--- src/rtl/fifo_write_arbiter.sv ---
// Round-robin arbiter sharing one FIFO write port among NUM_REQ write-domain requesters.
// Grants a bounded burst per owner, shortened to one word while the FIFO is half full.
module fifo_write_arbiter #(
    parameter int unsigned NUM_REQ    = 4,
    parameter int unsigned DATA_WIDTH = 8,
    parameter int unsigned MAX_BURST  = 4
) (
    input  logic                            wclk,
    input  logic                            wrst,
    input  logic [NUM_REQ-1:0]              req,
    input  logic [NUM_REQ*DATA_WIDTH-1:0]   req_data,
    input  logic                            full,
    input  logic                            half_full,
    output logic [NUM_REQ-1:0]              gnt,
    output logic [$clog2(NUM_REQ)-1:0]      gnt_id,
    output logic                            w_en,
    output logic [DATA_WIDTH-1:0]           data_in,
    output logic                            busy
);

    localparam int unsigned IdW = $clog2(NUM_REQ);

    typedef enum logic {StIdle, StGrant} state_e;

    state_e             state_q, state_d;
    logic [NUM_REQ-1:0] gnt_q, gnt_d;
    logic [IdW-1:0]     gnt_id_q, gnt_id_d;
    logic [IdW-1:0]     last_q, last_d;
    logic [3:0]         burst_cnt_q, burst_cnt_d;
    logic [3:0]         burst_lim_q, burst_lim_d;

    logic               found;
    logic [IdW-1:0]     winner;
    logic [IdW-1:0]     scan_idx;
    logic               accept;

    always_ff @(posedge wclk or posedge wrst) begin
        if (wrst) begin
            state_q     <= StIdle;
            gnt_q       <= '0;
            gnt_id_q    <= '0;
            last_q      <= IdW'(NUM_REQ - 1);
            burst_cnt_q <= '0;
            burst_lim_q <= '0;
        end else begin
            state_q     <= state_d;
            gnt_q       <= gnt_d;
            gnt_id_q    <= gnt_id_d;
            last_q      <= last_d;
            burst_cnt_q <= burst_cnt_d;
            burst_lim_q <= burst_lim_d;
        end
    end

    // First requesting index after the last owner, wrapping modulo NUM_REQ.
    always_comb begin
        found    = 1'b0;
        winner   = '0;
        scan_idx = '0;
        for (int unsigned k = 1; k <= NUM_REQ; k++) begin
            scan_idx = IdW'((32'(last_q) + k) % NUM_REQ);
            if (!found && req[scan_idx]) begin
                found  = 1'b1;
                winner = scan_idx;
            end
        end
    end

    assign accept = req[gnt_id_q] & ~full;

    always_comb begin
        state_d     = state_q;
        gnt_d       = gnt_q;
        gnt_id_d    = gnt_id_q;
        last_d      = last_q;
        burst_cnt_d = burst_cnt_q;
        burst_lim_d = burst_lim_q;
        unique case (state_q)
            StIdle: begin
                if (found && !full) begin
                    state_d     = StGrant;
                    gnt_d       = NUM_REQ'(1) << winner;
                    gnt_id_d    = winner;
                    last_d      = winner;
                    burst_cnt_d = '0;
                    burst_lim_d = half_full ? 4'd1 : 4'(MAX_BURST);
                end
            end
            StGrant: begin
                if (!req[gnt_id_q]) begin
                    state_d = StIdle;
                    gnt_d   = '0;
                end else if (!full) begin
                    burst_cnt_d = burst_cnt_q + 4'd1;
                    if (burst_cnt_q + 4'd1 == burst_lim_q) begin
                        state_d = StIdle;
                        gnt_d   = '0;
                    end
                end
                // full with an active request: hold grant and count, no timeout
            end
            default: begin
                state_d = StIdle;
                gnt_d   = '0;
            end
        endcase
    end

    always_comb begin
        busy    = (state_q == StGrant);
        w_en    = busy & accept;
        gnt     = gnt_q;
        gnt_id  = gnt_id_q;
        data_in = req_data[gnt_id_q*DATA_WIDTH +: DATA_WIDTH];
    end

endmodule
--- config.mk ---
export PLATFORM = asap7
export DESIGN_NAME = fifo_write_arbiter
export DESIGN_NICKNAME = d
export VERILOG_FILES = /design/src/rtl/fifo_write_arbiter.sv
export SDC_FILE = /design/constraint.sdc
export NUM_CORES = 1
export LEC_CHECK = 0
export ABC_AREA = 1
export BUFFER_PORTS_ARGS = -buffer_cell BUFx2_ASAP7_75t_R
export CAP_MARGIN = 20
export CORE_MARGIN = 1
export CORE_UTILIZATION = 57
export CORNER = WC
export DETAILED_ROUTE_END_ITERATION = 8
export PLACE_DENSITY = 0.87
export SYNTH_ARGS = -nofsm -noshare
export SYNTH_HDL_FRONTEND = slang
export SYNTH_SLANG_ARGS = --single-unit
--- constraint.sdc ---
# times in ps, capacitances in fF
create_clock -name wclk -period 709 [get_ports wclk]
set_input_delay 141.8 -clock wclk [delete_from_list [all_inputs] [get_ports wclk]]
set_output_delay 141.8 -clock wclk [all_outputs]
set_load 2 [all_outputs]
--- asap7_excerpts/config.mk ---
# Some lines of asap7/config.mk
# The design's config.mk overrides what is set with ?=.
export DONT_USE_CELLS          = *x1p*_ASAP7* *xp*_ASAP7*
export DONT_USE_CELLS          += SDF* ICG*
export PLACE_DENSITY ?= 0.60
export MIN_ROUTING_LAYER       ?= M2
export MIN_CLK_ROUTING_LAYER   ?= M4
export MAX_ROUTING_LAYER       ?= M7
--- asap7_excerpts/tech.lef ---
# Some lines of asap7/lef/asap7_tech_1x_201209.lef
LAYER M2
  TYPE ROUTING ;
  DIRECTION HORIZONTAL ;
  WIDTH 0.018 ;
  PITCH 0.045 0.036 ;
END M2
LAYER M3
  TYPE ROUTING ;
  DIRECTION VERTICAL ;
  PITCH 0.036 ;
  WIDTH 0.018 ;
END M3
LAYER M4
  TYPE ROUTING ;
  DIRECTION HORIZONTAL ;
  PITCH 0.048 ;
  WIDTH 0.024 ;
END M4
LAYER M5
  TYPE ROUTING ;
  DIRECTION VERTICAL ;
  PITCH 0.048 ;
  WIDTH 0.024 ;
END M5
LAYER M6
  TYPE ROUTING ;
  DIRECTION HORIZONTAL ;
  PITCH 0.064 ;
  WIDTH 0.032 ;
END M6
LAYER M7
  TYPE ROUTING ;
  DIRECTION VERTICAL ;
  PITCH 0.064 ;
  WIDTH 0.032 ;
  TYPE ROUTING ;
  DIRECTION VERTICAL ;
END M7
# Some lines of asap7/lef/asap7sc7p5t_28_R_1x_220121a.lef
SITE asap7sc7p5t
  CLASS CORE ;
  SIZE 0.054 BY 0.270 ;
END asap7sc7p5t
--- asap7_excerpts/setRC.tcl ---
# Some lines of asap7/setRC.tcl
# Resistance in kohm and capacitance in fF, per um of wire. Final timing uses extracted values instead.
set_layer_rc -layer M2 -resistance 4.62311E-02 -capacitance 1.84542E-01
set_layer_rc -layer M3 -resistance 3.63251E-02 -capacitance 1.53955E-01
set_layer_rc -layer M4 -resistance 2.03083E-02 -capacitance 1.89434E-01
set_layer_rc -layer M5 -resistance 1.93005E-02 -capacitance 1.71593E-01
set_layer_rc -layer M6 -resistance 1.18619E-02 -capacitance 1.76146E-01
set_layer_rc -layer M7 -resistance 1.25311E-02 -capacitance 1.47030E-01
set_wire_rc -signal -resistance 3.23151E-02 -capacitance 1.73323E-01
set_wire_rc -clock -resistance 5.13971E-02 -capacitance 1.44549E-01
--- asap7_excerpts/cells.lib ---
/* Parts of the Liberty data used for synthesis and timing (excerpt, values as in the source).
   Cells: for some kinds of gate, the type with the most instances after synthesis (run 1). Some
   cells of the worst setup path after synthesis (run 1) are included. Some of that path's arcs have
   their delay table, with only the index points near the path's slews and loads. Where several
   tables fit an arc's edges, the slowest sets its delay; tables that set no delay on this path are
   left out. The other tables are samples, cut to their first index points. Units and nominal
   conditions, the same in each file, are given once. Everything else is left out. */
/* asap7/lib/NLDM/asap7sc7p5t_AO_RVT_SS_nldm_211120.lib.gz */
library (asap7sc7p5t_AO_RVT_SS_nldm_211120) {
  delay_model : table_lookup;
  capacitive_load_unit (1,ff);
  leakage_power_unit : "1pW";
  time_unit : "1ps";
  voltage_unit : "1V";
  input_threshold_pct_fall : 50;
  input_threshold_pct_rise : 50;
  nom_temperature : 100;
  nom_voltage : 0.63;
  output_threshold_pct_fall : 50;
  output_threshold_pct_rise : 50;
  slew_lower_threshold_pct_fall : 10;
  slew_lower_threshold_pct_rise : 10;
  slew_upper_threshold_pct_fall : 90;
  slew_upper_threshold_pct_rise : 90;
  operating_conditions (PVT_0P63V_100C) {
    process : 1;
    temperature : 100;
    voltage : 0.63;
  }
  lu_table_template (delay_template_7x7_x1) {
    variable_1 : input_net_transition;
    variable_2 : total_output_net_capacitance;
  }
  cell (AO21x1_ASAP7_75t_R) {
    area : 0.08748;
    pin (Y) {
      direction : output;
      function : "(A1 * A2) + (B)";
      max_capacitance : 46.08;
      timing () {
        related_pin : "B";
        timing_sense : positive_unate;
        timing_type : combinational;
        when : "(!A1 * A2)";
        cell_rise (delay_template_7x7_x1) {
          index_1 ("10, 20");
          index_2 ("1.44, 2.88, 5.76");
          values ( \
            "26.4092, 35.837, 54.3619", \
            "29.9268, 39.3891, 57.9067" \
          );
        }
      }
    }
    pin (A1) {
      direction : input;
      capacitance : 0.514506;
    }
    pin (A2) {
      direction : input;
      capacitance : 0.528252;
    }
    pin (B) {
      direction : input;
      capacitance : 0.529141;
    }
  }
}
/* asap7/lib/NLDM/asap7sc7p5t_INVBUF_RVT_SS_nldm_220122.lib.gz */
library (asap7sc7p5t_INVBUF_RVT_SS_nldm_211120) {
  lu_table_template (delay_template_7x7_x1) {
    variable_1 : input_net_transition;
    variable_2 : total_output_net_capacitance;
  }
  cell (BUFx2_ASAP7_75t_R) {
    area : 0.0729;
    pin (Y) {
      direction : output;
      function : "A";
      max_capacitance : 92.16;
      timing () {
        related_pin : "A";
        timing_sense : positive_unate;
        timing_type : combinational;
        cell_fall (delay_template_7x7_x1) {
          index_1 ("40, 80, 160");
          index_2 ("2.88, 5.76");
          values ( \
            "44.6455, 52.5143", \
            "56.051, 64.2226", \
            "71.0918, 79.6918" \
          );
        }
      }
    }
    pin (A) {
      direction : input;
      capacitance : 0.5065;
    }
  }
  cell (INVx1_ASAP7_75t_R) {
    area : 0.04374;
    leakage_power () {
      value : 707.158;
    }
    pin (Y) {
      direction : output;
      function : "!A";
      max_capacitance : 46.08;
      timing () {
        related_pin : "A";
        timing_sense : negative_unate;
        timing_type : combinational;
        cell_rise (delay_template_7x7_x1) {
          index_1 ("10, 20, 40, 80");
          index_2 ("2.88, 5.76");
          values ( \
            "25.6911, 44.1006", \
            "29.3156, 47.7034", \
            "36.9058, 55.3468", \
            "49.924, 70.5385" \
          );
        }
      }
    }
    pin (A) {
      direction : input;
      capacitance : 0.578766;
    }
  }
}
/* asap7/lib/NLDM/asap7sc7p5t_OA_RVT_SS_nldm_211120.lib.gz */
library (asap7sc7p5t_OA_RVT_SS_nldm_211120) {
  lu_table_template (delay_template_7x7_x1) {
    variable_1 : input_net_transition;
    variable_2 : total_output_net_capacitance;
  }
  power_lut_template (power_template_7x7_x1) {
    variable_1 : input_transition_time;
    variable_2 : total_output_net_capacitance;
  }
  cell (OA21x2_ASAP7_75t_R) {
    area : 0.10206;
    pin (Y) {
      direction : output;
      function : "(A1 * B) + (A2 * B)";
      max_capacitance : 92.16;
      timing () {
        related_pin : "A1";
        timing_sense : positive_unate;
        timing_type : combinational;
        cell_rise (delay_template_7x7_x1) {
          index_1 ("40, 80");
          index_2 ("1.44, 2.88, 5.76");
          values ( \
            "41.7221, 47.4843, 57.5448", \
            "52.1148, 57.9889, 68.2096" \
          );
        }
      }
    }
    pin (A1) {
      direction : input;
      capacitance : 0.513005;
    }
    pin (A2) {
      direction : input;
      capacitance : 0.542924;
    }
    pin (B) {
      direction : input;
      capacitance : 0.531608;
    }
  }
  cell (OAI21x1_ASAP7_75t_R) {
    area : 0.11664;
    leakage_power () {
      value : 1909.21;
    }
    pin (Y) {
      direction : output;
      function : "(!A1 * !A2) + (!B)";
      max_capacitance : 46.08;
      internal_power () {
        related_pin : "B";
        when : "(!A1 * A2)";
        rise_power (power_template_7x7_x1) {
          index_1 ("5, 10");
          index_2 ("0.72, 1.44, 2.88");
          values ( \
            "0.260313, 0.26357, 0.266428", \
            "0.255686, 0.258936, 0.263544" \
          );
        }
      }
    }
    pin (A1) {
      direction : input;
      capacitance : 1.02824;
    }
    pin (A2) {
      direction : input;
      capacitance : 0.874367;
    }
    pin (B) {
      direction : input;
      capacitance : 1.16756;
    }
  }
}
/* asap7/lib/NLDM/asap7sc7p5t_SEQ_RVT_SS_nldm_220123.lib */
library (asap7sc7p5t_SEQ_RVT_SS_nldm_220123) {
  lu_table_template (delay_template_7x7) {
    variable_1 : input_net_transition;
    variable_2 : total_output_net_capacitance;
  }
  cell (DFFASRHQNx1_ASAP7_75t_R) {
    area : 0.37908;
    pin (QN) {
      direction : output;
      function : "IQN";
      max_capacitance : 46.08;
      timing () {
        related_pin : "CLK";
        timing_sense : non_unate;
        timing_type : rising_edge;
        cell_fall (delay_template_7x7) {
          index_1 ("5, 10");
          index_2 ("2.88, 5.76");
          values ( \
            "103.894, 124.444", \
            "105.75, 126.286" \
          );
        }
      }
    }
    pin (CLK) {
      direction : input;
      capacitance : 0.433982;
    }
    pin (D) {
      direction : input;
      capacitance : 0.527811;
    }
    pin (RESETN) {
      direction : input;
      capacitance : 0.704025;
    }
    pin (SETN) {
      direction : input;
      capacitance : 1.02641;
    }
    ff (IQN,IQNN) {
      clear : "!SETN";
      clocked_on : "CLK";
      next_state : "!D";
      preset : "!RESETN";
    }
  }
}
/* asap7/lib/NLDM/asap7sc7p5t_SIMPLE_RVT_SS_nldm_211120.lib.gz */
library (asap7sc7p5t_SIMPLE_RVT_SS_nldm_211120) {
  cell (NAND2x1_ASAP7_75t_R) {
    area : 0.08748;
    leakage_power () {
      value : 1019.9;
    }
    pin (Y) {
      direction : output;
      function : "(!A) + (!B)";
      max_capacitance : 46.08;
    }
    pin (A) {
      direction : input;
      capacitance : 0.924899;
    }
    pin (B) {
      direction : input;
      capacitance : 0.924444;
    }
  }
}
The excerpt's cells in the synthesized netlist (run 1):

Instances and area
* OAI21x1: count 31, area 3.616 sq um
* NAND2x1: count 29, area 2.537 sq um
* INVx1: count 23, area 1.006 sq um
* AO21x1: count 17, area 1.487 sq um
* OA21x2: count 16, area 1.633 sq um
* DFFASRHQNx1: count 15, area 5.686 sq um
* BUFx2: count 6, area 0.437 sq um
* other types (21): count 67, area 8.034 sq um
* all cells: count 204, area 24.436 sq um

Slew, load and delay along the worst setup path after synthesis (run 1):

Ideal clock, no wire load.

* kind: register -> output
* clock arrival at the launching flip-flop: 0.0 ps

Arc by arc
* DFFASRHQNx1: arc CLK -> QN, transitions rise -> fall, input slew 0.0 ps, load capacitance 3.23 fF, cell delay 104.5 ps, arrival at the output 104.5 ps
* BUFx2: arc A -> Y, transitions fall -> fall, input slew 63.3 ps, load capacitance 5.70 fF, cell delay 59.2 ps, arrival at the output 163.7 ps
* INVx1: arc A -> Y, transitions fall -> rise, input slew 36.4 ps, load capacitance 4.06 fF, cell delay 43.1 ps, arrival at the output 206.8 ps
* BUFx2: arc A -> Y, transitions rise -> rise, input slew 64.1 ps, load capacitance 6.43 fF, cell delay 60.2 ps, arrival at the output 267.0 ps
* OA21x2: arc A1 -> Y, transitions rise -> rise, input slew 51.7 ps, load capacitance 0.53 fF, cell delay 41.1 ps, arrival at the output 308.1 ps
* OA21x2: arc B -> Y, transitions rise -> rise, input slew 15.5 ps, load capacitance 0.53 fF, cell delay 30.4 ps, arrival at the output 338.5 ps
* AO21x1: arc B -> Y, transitions rise -> rise, input slew 13.7 ps, load capacitance 2.00 fF, cell delay 31.4 ps, arrival at the output 369.9 ps

* arrival: 369.9 ps
* data required time: 567.2 ps
* setup slack: 197.3 ps

==> qor.csv, run 1 <==
metric,value,unit
status,finished clean,
Synth Instances,204,
Slew @ Worst Pin,270,ps
WHS Endpoint,burst_cnt_q[3]$_DFFE_PP0P_,
Synth Cell Area,24.4,um2
Netlist cell types,28,
synth cell count leaders,"OAI21x1 (31), NAND2x1 (29), INVx1 (23), AO21x1 (17), OA21x2 (16)",
total negative slack,0,ps
vias per inst,5.94,
MaxCap Viol Count,0,
area of the multi-input gates,16.3,um2
Final Skew,4.66,ps
Storage cell area,5.69,um2
number of fill cells,222,
cts hold-fix bufs,0,
P&R area growth vs syn,22.0,%
all-layer global routing usage,8.19,%
"Seq/Total Area, Yosys",23.3,%
Synth Register Bits,15,
critical path arrival,483,ps
Starting Density,60.7,%
CP cell instances,INVx1 -> OA21x2 -> OA21x2 -> AO21x1 -> BUFx2,
Place WS,160,ps
RR Startpoint,last_q[0]$_DFFE_PP1P_,
CTS tree,built,
WP buf/inv,2,
"Clk Latency, worst-skew pair",62,ps
Slew HR,15.5,%
"top cells by area, synth","DFFASRHQNx1 (23%), OAI21x1 (15%), NAND2x1 (10%)",
max incr delay on CP,151,ps
Post-DP HPWL,388,um
port buffer count,55,
"most used cell, CP",OA21x2,
grt ovf,0,
die area,73.1,um2
1st-iter DRT viols,25,
RSZ-0062 raised after global routing,false,
Num CTS Buffers,3,
chip width,8.55,um
Final Max Slew Viols,0,
clk root buf,BUFx2,
CP Launch Type,flop,
CP required,567,ps
first-pass iteration count of the detailed router,2,
area share of the leading cell type in the synthesized netlist,23.3,%
final wirelength,452,um
"CTS clk-pin slew, worst paths",39,ps
clock sinks,15,
Crit. End Element,output pin,
largest net degree at the start of global routing,18,
Reg-to-Reg End,gnt[3]$_DFFE_PP0P_,
postcts setup bufs,0,
Hold Path Origin,burst_cnt_q[3]$_DFFE_PP0P_,
Top delay family on crit path,flip-flops,
"area leader, netlist",DFFASRHQNx1,
Synth Flop Type,DFFASRHQNx1,
Antenna Cells,0,
H-tree Lvls,1,
num rows,23,
share of cells above drive strength 1,40.0,%
critical path class,reg2out,
maximum vdd ir drop,0.00286,V
CTS Buffer Depth,2,
vias post-DR,1876,
top-count cell post-synth,OAI21x1,
IO Pins,56,
first-pass GRT wire length,756,um
CP max FO,17,
cell leakage power,296,nW
WL/cell,1.43,um
post-cts gate resize count,0,
core area,40.2,um2
hold depth,1,
Final Worst Setup Slack,84.1,ps
die height,8.55,um
Routed Antenna Nets,0,
worst min-delay path category,reg2reg,
vias in the first global route,1821,
f_max,1600,MHz
Final Hold Vio Count,0,
fraction of registers with async set/reset,100,%
Post-Syn Area per Cell,0.120,um2
worst reg2reg setup slack,163,ps
residual DRC count,0,
critical-path cell with the highest stage delay,DFFASRHQNx1,
min Tclk post-route,625,ps
setup violators final,0,
final period utilization,88.1,%
NumNets Final,311,
R2R cell count,9,
synth warn,1,
routability congestion estimate,0.527,
Power Dens Cells,7270,nW/um2
-- final cells by class --
type                    instances  share of cell area (%)
multi-input cells             151                    54.6
repair buffers                 57                    14.0
flip-flops and latches         15                    19.1
tie cells                      15                    2.20
clock buffers                   4                   0.978
well taps                      46                    4.50
inverters                      28                    4.65
-- cell families (layout without fill, tap and decap cells) --
logic type / Yosys count / after routing / synth area share [%]
AOI/OAI and AO/OA: 76 / 76 / 33.9
xor gates and xnor gates: 2 / 2 / 1.31
buffers and inverters: 37 / 89 / 9.96
DFF: 15 / 15 / 23.3
other: 1 / 15 / 0.179
and+or+nand+nor: 73 / 73 / 31.4
-- layout by cell type, fill, tap and decap left out, drive strengths merged --
cell type / Yosys / routed
AND2: 12 / 12
XNOR2: 1 / 1
INV: 28 / 28
OAI21: 31 / 31
AOI211: 1 / 1
DFFASRHQN: 15 / 15
AO21: 17 / 17
NAND2: 34 / 34
NAND3: 5 / 5
AOI21: 8 / 8
OAI22: 3 / 3
NOR3: 2 / 2
BUF: 9 / 61
XOR2: 1 / 1
NOR2: 19 / 19
OR2: 1 / 1
TIEHI: 1 / 15
OA21: 16 / 16
-- layer usage --
layer	wire [um]	vias to the layer above	GRT usage, %
M1	-	776	-
M2	156	951	17.5
M3	211	106	15.9
M4	43	43	1.95
M5	40	0	5.02
M6	0	0	0
M7	0	-	0
-- report_power, final --
part           switching, mW  internal (mW)
combinational         0.0930         0.0676
clock                0.00582        0.00445
sequential            0.0166         0.0288
-- sequential cells by signal (all words and copies together), names as in the netlist --
register / flops
last_q: 2
busy: 1
gnt: 4
gnt_id: 2
burst_cnt_q: 4
burst_lim_q: 2
-- metrics by stage --
| stage | area (um2) | hold WS [ps] | instances | total power, mW | util, % |
|---|---|---|---|---|---|
| 2_1_floorplan | 25.0 | 85.2 | 218 | 0.188 | - |
| 3_3_place_gp | 29.5 | 87.4 | 312 | 0.206 | 73.3 |
| 3_5_place_dp | 29.5 | 88.6 | 312 | 0.207 | 73.3 |
| 4_1_cts | 29.8 | 87.4 | 316 | 0.218 | 74.1 |
| 5_1_grt | 29.8 | 89.9 | 316 | 0.227 | 74.1 |
| 6_report | 29.8 | 87.0 | 316 | 0.217 | 74.1 |
-- worst max path at each step --
stage,start,depth (start not counted),to
after global placement,gnt_id[0]$_DFFE_PP0P_,5,data_in[1]
final,gnt_id[0]$_DFFE_PP0P_,5,data_in[3]
after global routing,gnt_id[0]$_DFFE_PP0P_,5,data_in[7]
after detailed placement,gnt_id[0]$_DFFE_PP0P_,5,data_in[6]
after floorplan,gnt_id[0]$_DFFE_PP0P_,6,data_in[6]
after CTS,gnt_id[0]$_DFFE_PP0P_,5,data_in[6]
No activity file was read; power rests on OpenSTA's default activity.
==> inputs of run 2 (changes only) <==
- CORE_MARGIN: 1 -> 2
==> qor.csv, run 2 (synthesis results as in run 1) <==
metric,value,unit
status,finished clean,
H-tree Lvls,1,
clk root buf,BUFx2,
port buffer count,55,
f_max,1560,MHz
all-layer global routing usage,5.85,%
Storage cell area,5.69,um2
critical-path cell with the highest stage delay,DFFASRHQNx1,
CTS tree,built,
cell leakage power,296,nW
1st-iter DRT viols,21,
share of cells above drive strength 1,40.0,%
hold depth,1,
Crit. End Element,output pin,
critical path arrival,499,ps
CP Launch Type,flop,
WP buf/inv,2,
final wirelength,524,um
min Tclk post-route,641,ps
maximum vdd ir drop,0.00291,V
grt ovf,0,
largest net degree at the start of global routing,18,
post-cts gate resize count,0,
Top delay family on crit path,flip-flops,
first-pass iteration count of the detailed router,3,
IO Pins,56,
Slew @ Worst Pin,267,ps
CTS Buffer Depth,2,
core area,40.2,um2
vias per inst,6.11,
cts hold-fix bufs,0,
first-pass GRT wire length,867,um
MaxCap Viol Count,0,
chip width,10.5,um
Routed Antenna Nets,0,
number of fill cells,237,
Inst Count DP,312,
"Cell Count, Final, Fillers Out",316,
setup violators final,0,
routability congestion estimate,0.528,
residual DRC count,0,
num rows,23,
die area,111,um2
area of the multi-input gates,16.3,um2
P&R area growth vs syn,22.0,%
Place WS,145,ps
"commonest non-fill, non-tap cell in the layout",BUFx2,
Crit path depth,5,
critical path class,reg2out,
Final Worst Setup Slack,67.9,ps
RSZ-0062 raised after global routing,false,
Final Skew,4.77,ps
NumNets Final,311,
Starting Density,60.7,%
R2R cell count,9,
Num CTS Buffers,3,
Slew HR,16.4,%
Power Dens Cells,7310,nW/um2
total negative slack,0,ps
vias post-DR,1931,
Final Core Density,74.1,%
CP cell instances,INVx1 -> AND2x2 -> AO21x1 -> AO21x1 -> BUFx2,
Antenna Cells,0,
"CTS clk-pin slew, worst paths",42,ps
"most used cell, CP",AO21x1,
CP max FO,17,
max incr delay on CP,161,ps
WL/cell,1.66,um
die height,10.5,um
Final Max Slew Viols,0,
worst min-delay path category,reg2reg,
clock sinks,15,
final period utilization,90.4,%
"Clk Latency, worst-skew pair",64,ps
Final Hold Vio Count,0,
postcts setup bufs,0,
most frequent cells in the layout,"BUFx2 (60), OAI21x1 (31), NAND2x1 (29), INVx1 (23), AO21x1 (17)",
vias in the first global route,1899,
Post-DP HPWL,459,um
CP required,567,ps
-- run 2: through the flow --
stage	hold WS (ps)	instance area, um2	total power [mW]
after global placement	87.3	29.5	0.207
final	87.8	29.8	0.218
after global routing	91.8	29.8	0.229
after CTS	87.7	29.8	0.220
after floorplan	85.2	25.0	0.188
after detailed placement	87.9	29.5	0.209
-- run 2: cell type report --
type | instances | share of cell area (%)
sequential | 15 | 19.1
timing repair buffer | 57 | 14.0
tap | 46 | 4.50
inverter | 28 | 4.65
tie | 15 | 2.20
multi-input combinational | 151 | 54.6
clock buffer | 4 | 0.978
-- run 2: power by group --
group	internal (mW)	switching, mW
Combinational	0.0676	0.0932
Clock	0.00446	0.00627
Sequential	0.0288	0.0171
-- run 2: path summary, 6_finish.rpt --
kind                                                  from                    endpoint  slack (ps)
worst max-delay path                 gnt_id[0]$_DFFE_PP0P_                  data_in[5]          68
worst min-delay path            burst_cnt_q[3]$_DFFE_PP0P_  burst_cnt_q[3]$_DFFE_PP0P_          88
worst max register to register       last_q[0]$_DFFE_PP1P_       gnt_id[0]$_DFFE_PP0P_         157
worst min register to register  burst_cnt_q[3]$_DFFE_PP0P_  burst_cnt_q[3]$_DFFE_PP0P_          88
max in group asynchronous                             wrst       last_q[0]$_DFFE_PP1P_         490
min in group asynchronous                             wrst          gnt[0]$_DFFE_PP0P_         122
-- run 2: per-layer routing --
layer | routed length [um] | share of wire [%] | up-vias | global-route usage (%)
M5 | 44 | 8.4 | 0 | 3.20
M2 | 185 | 35 | 1016 | 12.4
M6 | 0 | 0 | 0 | 0
M3 | 250 | 48 | 103 | 11.1
M4 | 44 | 8.4 | 36 | 1.81
M7 | 0 | 0 | - | 0
M1 | - | - | 776 | -
